<file path="config.mk">
export PLATFORM = asap7
export DESIGN_NAME = hazard_ctrl_flat
export DESIGN_NICKNAME = d
export VERILOG_FILES = /design/src/rtl/hazard_ctrl_if.sv /design/src/rtl/hazard_ctrl.sv /design/src/flat_wrapper.sv
export SDC_FILE = /design/constraint.sdc
export NUM_CORES = 1
export LEC_CHECK = 0
export ABC_AREA = 1
export BUFFER_PORTS_ARGS = -buffer_cell BUFx2_ASAP7_75t_R
export CAP_MARGIN = 30
export CORE_MARGIN = 1
export CORE_UTILIZATION = 60
export CORNER = TC
export CTS_CLUSTER_DIAMETER = 8
export DETAILED_ROUTE_END_ITERATION = 8
export GPL_TIMING_DRIVEN = 0
export PLACE_DENSITY = 0.87
export SYNTH_ARGS = -nofsm -noshare
export SYNTH_HDL_FRONTEND = slang
export SYNTH_SLANG_ARGS = --single-unit
</file>
<file path="constraint.sdc">
# times in ps, capacitances in fF
create_clock -name clk -period 640 [get_ports clk]
set_clock_uncertainty 10 [all_clocks]
set_input_delay 0 -clock clk [delete_from_list [all_inputs] [get_ports clk]]
set_output_delay 0 -clock clk [all_outputs]
set_load 0.5 [all_outputs]
</file>
<file path="src/rtl/hazard_ctrl_if.sv">
// Hazard controller bundle: decode sources, stage writers and halt request in,
// forwarding selects, pipeline holds, squash, state and event counters out.
interface hazard_ctrl_if #(
   parameter int unsigned CNT_W = 16
);
   logic [4:0]       Rs_D;
   logic [4:0]       Rt_D;
   logic             UseRs_D;
   logic             UseRt_D;
   logic             take_D;
   logic             RegWr_EX;
   logic             MemRd_EX;
   logic [4:0]       Rd_EX;
   logic             RegWr_MEM;
   logic [4:0]       Rd_MEM;
   logic             RegWr_WB;
   logic [4:0]       Rd_WB;
   logic             halt_req;
   logic [1:0]       fwdA;
   logic [1:0]       fwdB;
   logic             stall;
   logic             disable_IR;
   logic             disable_PC;
   logic             kill;
   logic [1:0]       state;
   logic [CNT_W-1:0] stall_cnt;
   logic [CNT_W-1:0] kill_cnt;

   modport master (
      output Rs_D, Rt_D, UseRs_D, UseRt_D, take_D, RegWr_EX, MemRd_EX, Rd_EX,
             RegWr_MEM, Rd_MEM, RegWr_WB, Rd_WB, halt_req,
      input  fwdA, fwdB, stall, disable_IR, disable_PC, kill, state, stall_cnt, kill_cnt
   );

   modport slave (
      input  Rs_D, Rt_D, UseRs_D, UseRt_D, take_D, RegWr_EX, MemRd_EX, Rd_EX,
             RegWr_MEM, Rd_MEM, RegWr_WB, Rd_WB, halt_req,
      output fwdA, fwdB, stall, disable_IR, disable_PC, kill, state, stall_cnt, kill_cnt
   );
endinterface

</file>
<file path="src/rtl/hazard_ctrl.sv">
// Pipeline hazard controller: operand forwarding, load-use bubble, multi-slot branch
// squash, external halt sequencing and saturating stall/kill event counters.
module hazard_ctrl #(
   parameter int unsigned KILL_SLOTS = 1,
   parameter int unsigned CNT_W      = 16
) (
   input logic          clk,
   input logic          reset,
   hazard_ctrl_if.slave bus
);

   typedef enum logic [1:0] {
      StRun  = 2'd0,
      StKill = 2'd1,
      StHalt = 2'd2
   } state_e;

   localparam logic [2:0] KReload = 3'(KILL_SLOTS - 1);

   state_e           r_state, w_state_d;
   logic [2:0]       r_kcnt, w_kcnt_d;
   logic [CNT_W-1:0] r_stall_cnt, r_kill_cnt;

   logic w_ex_a, w_mem_a, w_wb_a, w_ex_b, w_mem_b, w_wb_b;
   logic w_lu, w_halt, w_br, w_hold, w_kill;

   // Register 0 never matches, so all-zero NOPs create no hazards.
   function automatic logic match(input logic use_src, input logic [4:0] src,
                                  input logic wr, input logic [4:0] dst);
      return use_src & wr & (src == dst) & (src != 5'd0);
   endfunction

   function automatic logic [1:0] fwd_sel(input logic ex, input logic ex_load,
                                          input logic mem, input logic wb);
      if (ex && !ex_load) return 2'd1;
      if (mem)            return 2'd2;
      if (wb)             return 2'd3;
      return 2'd0;
   endfunction

   assign w_ex_a  = match(bus.UseRs_D, bus.Rs_D, bus.RegWr_EX, bus.Rd_EX);
   assign w_mem_a = match(bus.UseRs_D, bus.Rs_D, bus.RegWr_MEM, bus.Rd_MEM);
   assign w_wb_a  = match(bus.UseRs_D, bus.Rs_D, bus.RegWr_WB, bus.Rd_WB);
   assign w_ex_b  = match(bus.UseRt_D, bus.Rt_D, bus.RegWr_EX, bus.Rd_EX);
   assign w_mem_b = match(bus.UseRt_D, bus.Rt_D, bus.RegWr_MEM, bus.Rd_MEM);
   assign w_wb_b  = match(bus.UseRt_D, bus.Rt_D, bus.RegWr_WB, bus.Rd_WB);

   assign w_lu   = (w_ex_a | w_ex_b) & bus.MemRd_EX;
   assign w_halt = (r_state == StHalt);
   assign w_hold = w_lu | w_halt;
   // A stalled decode slot is not a valid instruction, so its take_D is ignored.
   assign w_br   = bus.take_D & ~w_lu & ~w_halt;
   assign w_kill = w_br | (r_state == StKill);

   assign bus.fwdA       = fwd_sel(w_ex_a, bus.MemRd_EX, w_mem_a, w_wb_a);
   assign bus.fwdB       = fwd_sel(w_ex_b, bus.MemRd_EX, w_mem_b, w_wb_b);
   assign bus.stall      = w_hold;
   assign bus.disable_IR = w_hold;
   assign bus.disable_PC = w_hold;
   assign bus.kill       = w_kill;
   assign bus.state      = r_state;
   assign bus.stall_cnt  = r_stall_cnt;
   assign bus.kill_cnt   = r_kill_cnt;

   always_comb begin
      w_state_d = r_state;
      w_kcnt_d  = r_kcnt;
      unique case (r_state)
         StRun: begin
            if (w_br && (KILL_SLOTS > 1)) begin
               w_state_d = StKill;
               w_kcnt_d  = KReload;
            end else if (bus.halt_req && !w_br) begin
               w_state_d = StHalt;
            end
         end
         StKill: begin
            if (w_br) begin
               w_kcnt_d = KReload;
            end else begin
               w_kcnt_d = r_kcnt - 3'd1;
               if (r_kcnt == 3'd1) w_state_d = StRun;
            end
         end
         StHalt: begin
            if (!bus.halt_req) w_state_d = StRun;
         end
         default: w_state_d = StRun;
      endcase
   end

   always_ff @(posedge clk or posedge reset) begin
      if (reset) begin
         r_state     <= StRun;
         r_kcnt      <= 3'd0;
         r_stall_cnt <= '0;
         r_kill_cnt  <= '0;
      end else begin
         r_state <= w_state_d;
         r_kcnt  <= w_kcnt_d;
         if (w_hold && (r_stall_cnt != '1)) r_stall_cnt <= r_stall_cnt + CNT_W'(1);
         if (w_kill && (r_kill_cnt != '1))  r_kill_cnt  <= r_kill_cnt + CNT_W'(1);
      end
   end

endmodule

</file>
<file path="src/flat_wrapper.sv">
// flat-port wrapper written by rule: the top's interface ports become plain ports
module hazard_ctrl_flat 
#(
   parameter int unsigned KILL_SLOTS = 1,
   parameter int unsigned CNT_W      = 16
)
  (clk, reset, bus_Rs_D, bus_Rt_D, bus_UseRs_D, bus_UseRt_D, bus_take_D, bus_RegWr_EX, bus_MemRd_EX, bus_Rd_EX, bus_RegWr_MEM, bus_Rd_MEM, bus_RegWr_WB, bus_Rd_WB, bus_halt_req, bus_fwdA, bus_fwdB, bus_stall, bus_disable_IR, bus_disable_PC, bus_kill, bus_state, bus_stall_cnt, bus_kill_cnt);
  hazard_ctrl_if #(.CNT_W(CNT_W)) bus_i ();
  input logic clk;
  input logic reset;
  input wire logic [$bits(bus_i.Rs_D)-1:0] bus_Rs_D;
  input wire logic [$bits(bus_i.Rt_D)-1:0] bus_Rt_D;
  input wire logic [$bits(bus_i.UseRs_D)-1:0] bus_UseRs_D;
  input wire logic [$bits(bus_i.UseRt_D)-1:0] bus_UseRt_D;
  input wire logic [$bits(bus_i.take_D)-1:0] bus_take_D;
  input wire logic [$bits(bus_i.RegWr_EX)-1:0] bus_RegWr_EX;
  input wire logic [$bits(bus_i.MemRd_EX)-1:0] bus_MemRd_EX;
  input wire logic [$bits(bus_i.Rd_EX)-1:0] bus_Rd_EX;
  input wire logic [$bits(bus_i.RegWr_MEM)-1:0] bus_RegWr_MEM;
  input wire logic [$bits(bus_i.Rd_MEM)-1:0] bus_Rd_MEM;
  input wire logic [$bits(bus_i.RegWr_WB)-1:0] bus_RegWr_WB;
  input wire logic [$bits(bus_i.Rd_WB)-1:0] bus_Rd_WB;
  input wire logic [$bits(bus_i.halt_req)-1:0] bus_halt_req;
  output wire logic [$bits(bus_i.fwdA)-1:0] bus_fwdA;
  output wire logic [$bits(bus_i.fwdB)-1:0] bus_fwdB;
  output wire logic [$bits(bus_i.stall)-1:0] bus_stall;
  output wire logic [$bits(bus_i.disable_IR)-1:0] bus_disable_IR;
  output wire logic [$bits(bus_i.disable_PC)-1:0] bus_disable_PC;
  output wire logic [$bits(bus_i.kill)-1:0] bus_kill;
  output wire logic [$bits(bus_i.state)-1:0] bus_state;
  output wire logic [$bits(bus_i.stall_cnt)-1:0] bus_stall_cnt;
  output wire logic [$bits(bus_i.kill_cnt)-1:0] bus_kill_cnt;
  assign bus_i.Rs_D = bus_Rs_D;
  assign bus_i.Rt_D = bus_Rt_D;
  assign bus_i.UseRs_D = bus_UseRs_D;
  assign bus_i.UseRt_D = bus_UseRt_D;
  assign bus_i.take_D = bus_take_D;
  assign bus_i.RegWr_EX = bus_RegWr_EX;
  assign bus_i.MemRd_EX = bus_MemRd_EX;
  assign bus_i.Rd_EX = bus_Rd_EX;
  assign bus_i.RegWr_MEM = bus_RegWr_MEM;
  assign bus_i.Rd_MEM = bus_Rd_MEM;
  assign bus_i.RegWr_WB = bus_RegWr_WB;
  assign bus_i.Rd_WB = bus_Rd_WB;
  assign bus_i.halt_req = bus_halt_req;
  assign bus_fwdA = bus_i.fwdA;
  assign bus_fwdB = bus_i.fwdB;
  assign bus_stall = bus_i.stall;
  assign bus_disable_IR = bus_i.disable_IR;
  assign bus_disable_PC = bus_i.disable_PC;
  assign bus_kill = bus_i.kill;
  assign bus_state = bus_i.state;
  assign bus_stall_cnt = bus_i.stall_cnt;
  assign bus_kill_cnt = bus_i.kill_cnt;
  hazard_ctrl #(.KILL_SLOTS(KILL_SLOTS), .CNT_W(CNT_W)) u_core (.clk(clk), .reset(reset), .bus(bus_i));
endmodule
</file>
# [After elaboration in Yosys (flattened, before gate mapping)]
# Cells that the tools add are included.
[op_classes] n_addsub=3 eq_ne=15 mux=30 n_bitwise=26 n_reduce_logical=11
[ops] op="$add A16 B1 Y16 const B" n=2
[ops] op="$mux W2" n=16
[ops] op="$ne A16 B16 Y1 const B" n=2
[ops] op="$eq A5 B5 Y1" n=6
[ops] op="$and A1 B1 Y1" n=21
[ops] op="$mux W1" n=12
[ops] op="$reduce_bool A5 Y1" n=2
[ops] op="$ne A2 B2 Y1 const B" n=3
[ops] op="$pmux W2 S3" n=1
[ops] op="$logic_and A1 B1 Y1" n=5
[ops] op="$reduce_and A4 Y1" n=1
[ops] op="$eq A3 B1 Y1 const B" n=1
[ops] op="$mux W3" n=1
[ops] op="$or A1 B1 Y1" n=3
[ops] op="$sub A3 B1 Y3 const B" n=1
[ops] op="$eq A2 B1 Y1 const B" n=1
[ops] op="$eq A2 B2 Y1 const B" n=1
[ops] op="$logic_not A1 Y1" n=2
[ops] op="$logic_not A2 Y1" n=1
[ops] op="$ne A2 B1 Y1 const B" n=1
[ops] op="$not A1 Y1" n=2
[word_totals] regBits=37 in_bits=35 wordCells=89

# [Longest topological paths before layout]
[depth] word_depth=12 mapped_depth=12 mapped_depth_nobuf=11

# [Least setup slack after synthesis]
# OpenSTA, ideal clock, no wires.
[synth_timing] kind="register -> register" startpoint="register u_core.r_kill_cnt[0] (netlist: u_core.bus.kill_cnt[0])" endpoint="register u_core.r_kill_cnt[10] (netlist: u_core.bus.kill_cnt[10])" arrival_time_ps=284.8 required_ps=607.3 path_slack_ps=322.5 stages_incl_launch_ff=10 synth_period_minus_slack_ps=317.5 path_cell_list="DFFASRHQNx1 NOR2x2 NAND2x2 NOR2x2 NAND3x2 NOR3x1 NAND3x1 NAND2x2 BUFx12f OAI21x1"
[synth_between] elab_chain_len=2 word_cells_on_any_way=3 classes_between="add/sub: 1; eq/ne: 1; reduce/logical: 1"
[synth_lines] element="from (decl)" line_no="hazard_ctrl.sv:22" source="logic [CNT_W-1:0] r_stall_cnt, r_kill_cnt;"
[synth_lines] element="from (signal assigned)" line_no="hazard_ctrl.sv:102" source="if (w_kill && (r_kill_cnt != '1)) r_kill_cnt <= r_kill_cnt + CNT_W'(1);"
[synth_lines] element="parallel branches: the longest is 2 deep, another holds $add A16 B1 Y16"
# Parallel ways; which one is timed is not known.
# A chain may end at the register's enable or synchronous reset.

# [Worst setup path in the final report]
[layout_timing] startpoint="register u_core.r_kill_cnt[0] (netlist: u_core.bus.kill_cnt[0])" endpoint="register u_core.r_kill_cnt[12] (netlist: u_core.bus.kill_cnt[12])"
# Same word-level chain as after synthesis.

==> results.toml <==
[floorplanning]
fp.dieH_um = 10.9
die_w_um = 10.9
start_util_pct = 62.4
core_area_um2 = 77.0
core.rowCount = 32
dieArea_um2 = 120
pin_count = 77

[critical_path]
cp.required_ps = 664
critical_path_buf_inv_count = 1
critical_path_arrival_ps = 370
cp_slowest_stage_delay_ps = 85
critPathKind = "reg -> reg"
end_kind = "register"
critPathMaxFanout = 10
cpMaxStageDelayCell = "DFFASRHQNx1"
crit_path_cell_trace = "NOR2x2 -> NAND2x2 -> NOR2x2 -> NAND3x2 -> NOR3x1 -> NAND3x1 -> NAND2x2 -> BUFx12f -> OAI21x1"
path_delay_family = "simple AND/OR/NAND/NOR gates"
startpoint_type = "register"

[routing]
route.detailed.drc = 0
routed_wl_um = 857
drt_iter0_markers = 63
routed_via_density = 5.96
route.vias.total = 3288
ant_nets = 0
dr.pass1.iters = 4
wire_per_inst_um = 1.55
wl_m2_um = 296
wl_m4_um = 88
dr_wl_m3_um = 445

[clock_tree]
cts_buffers = 5
root_buffer = "BUFx2"
path_clk_slew_ps = 32
cts_tree = "done"
clk_latency_ps = 53
postCtsSetupBuffers = 0
cts.sinks = 33
ctsHtreeMaxLevel = 2
cts_buffer_depth = 2

[sta]
worst_pin_slew_ps = 62.7
setup_slack_ps = 294
slew_headroom_pct = 80.4
grt_setup_unrepaired = "false"
period_needed_ps = 346
maxSlewViolCount = 0
fin_crit_sh_pct = 54.1
finalSetupViolations = 0
max_freq_mhz = 2890
hold_viol = 0
final.setup.tns_ps = 0

[synth]
synth_area_um2 = 48.0
synth_area_per_cell_um2 = 0.132
synth_top_area_share_pct = 26.0
yosysSeqAreaShare_pct = 26.0
synth_async_sr_flop_share_pct = 100
yosys.cell_count.top_type = "INVx1"
synth_area_leaders = "DFFASRHQNx1 26%, OAI21x1 11%, XOR2x2 9.7%"
synth_seq_cells = 33
yosysWarnings = 1
synth_top_area_cell = "DFFASRHQNx1"
synth_cell_types = 35
netlist_instances = 363
yosys-top-cells-count = "51 x INVx1, 45 x OAI21x1, 42 x NAND2x1"
ys.flop_type = "DFFASRHQNx1"

[layout]
layout.nets = 522
diodes = 0
drive_above_1_share_pct = 40.8
area_growth_pct = 21.5
fill_cells = 386
post-route-util_pct = 75.9

[placement]
io_buffers = 72
routabilityCongestion = 0.551
place_ws_ps = 300
dp_hpwl_um = 716

[power_and_ir_drop]
power.leakage_nw = 45.7
totalPowerFinal_uw = 211
peakVddDrop_uv = 1450
p_per_area_mw_per_mm2 = 3620

[global_route]
grt_overflow_total = 0
grt_pass1_wl_um = 1430
grt_usage_pct = 8.93
grt_pass1_vias = 3211
grt_max_degree = 34

[status]
status = "completed"

[min_path]
hold_class = "in -> reg"

[job]
max_cap_viol_count = 0
[path summary, 6_finish.rpt]
path                                    startpoint  slack (ps)  cells past startpoint                        to
max in group asynchronous                    reset         578                      6  u_core.bus.stall_cnt[14]
setup / recovery            u_core.bus.kill_cnt[0]         294                      9   u_core.bus.kill_cnt[12]
setup reg to reg            u_core.bus.kill_cnt[0]         294                      9   u_core.bus.kill_cnt[12]
min in group asynchronous                    reset          12                      6   u_core.bus.stall_cnt[8]
hold / removal                        bus_halt_req           6                      5       u_core.bus.state[1]
hold reg to reg            u_core.bus.stall_cnt[7]          47                      1   u_core.bus.stall_cnt[7]
[report_power, final]
group | internal (mW) | total (mW) | switching, mW
sequential | 0.0590 | 0.0743 | 0.0153
combinational | 0.0502 | 0.100 | 0.0497
clock | 0.0153 | 0.0370 | 0.0217
[layout make-up]
cell class | instances | area, um2 | area share, %
well taps | 64 | 1.87 | 3.20
flip-flops and latches | 33 | 12.5 | 21.4
tie cells | 34 | 1.49 | 2.55
inverters | 63 | 3.09 | 5.29
multi-input cells | 253 | 30.6 | 52.5
clock inverters | 1 | 0.0729 | 0.125
plain buffers | 12 | 1.72 | 2.95
clock buffers | 7 | 0.612 | 1.05
repair buffers | 85 | 6.40 | 11.0
[cell families (layout without fill, tap and decap cells)]
kind of cell / after synthesis / after routing / synth area share (%)
simple gates: 150 / 150 / 34.8
buf+inv: 75 / 168 / 10.0
compound gates: 59 / 59 / 14.0
xor+xnor: 44 / 44 / 14.9
flops: 33 / 33 / 26.0
other cells: 2 / 34 / 0.182
[tightest hold or removal path, delay by kind of cell]
kind,cells,cell delay (ps)
buffers and inverters,4,68
and+or+nand+nor,1,19
[cells in the final DEF, fill, tap and decap left out, types with 2 or more instances in the layout]
cell and n:
BUFx12f 3, XNOR2x1 6, OAI21x1 45, XNOR2x2 8, BUFx2 93, AND5x1 2, NAND3x2 4, AO21x1 2
AND4x1 4, DFFASRHQNx1 33, BUFx6f 4, NOR3x1 3, OA21x2 6, NAND2x1 42, TIEHIx1 33, INVx2 9
AOI21x1 5, NAND3x1 15, NOR2x2 12, NAND2x2 8, NOR2x1 40, AND2x2 12, AND3x1 6, INVx1 51
XOR2x2 29
[flip-flops by register name, indices dropped and copies added (netlist names)]
signal                flops
u_core.bus.kill_cnt      16
u_core.bus.stall_cnt     16
u_core.bus.state          1
[timing repair]
item | 4_1_cts | 5_1_grt
resized for setup | 0 | 0
endpoints found under the hold margin | 11 | 33
hold buffers | 7 | 4
[layer usage]
layer / up-vias / GRT usage (%) / share of wire [%]
M5: 0 / 2.45 / 3.2
M6: 0 / 0 / 0
M3: 184 / 19.2 / 52
M4: 36 / 2.89 / 10
M1: 1312 / - / -
M7: - / 0 / 0
M2: 1756 / 18.7 / 35
[stage by stage]
step / cell area [um2] / hold slack (ps) / cells
2_1_floorplan: 49.4 / -3.19 / 395
3_3_place_gp: 56.6 / 15.7 / 531
3_5_place_dp: 56.6 / 15.1 / 531
4_1_cts: 57.8 / 4.51 / 546
5_1_grt: 58.4 / 3.89 / 552
6_report: 58.4 / 5.52 / 552
(Power assumes the default switching activity.)
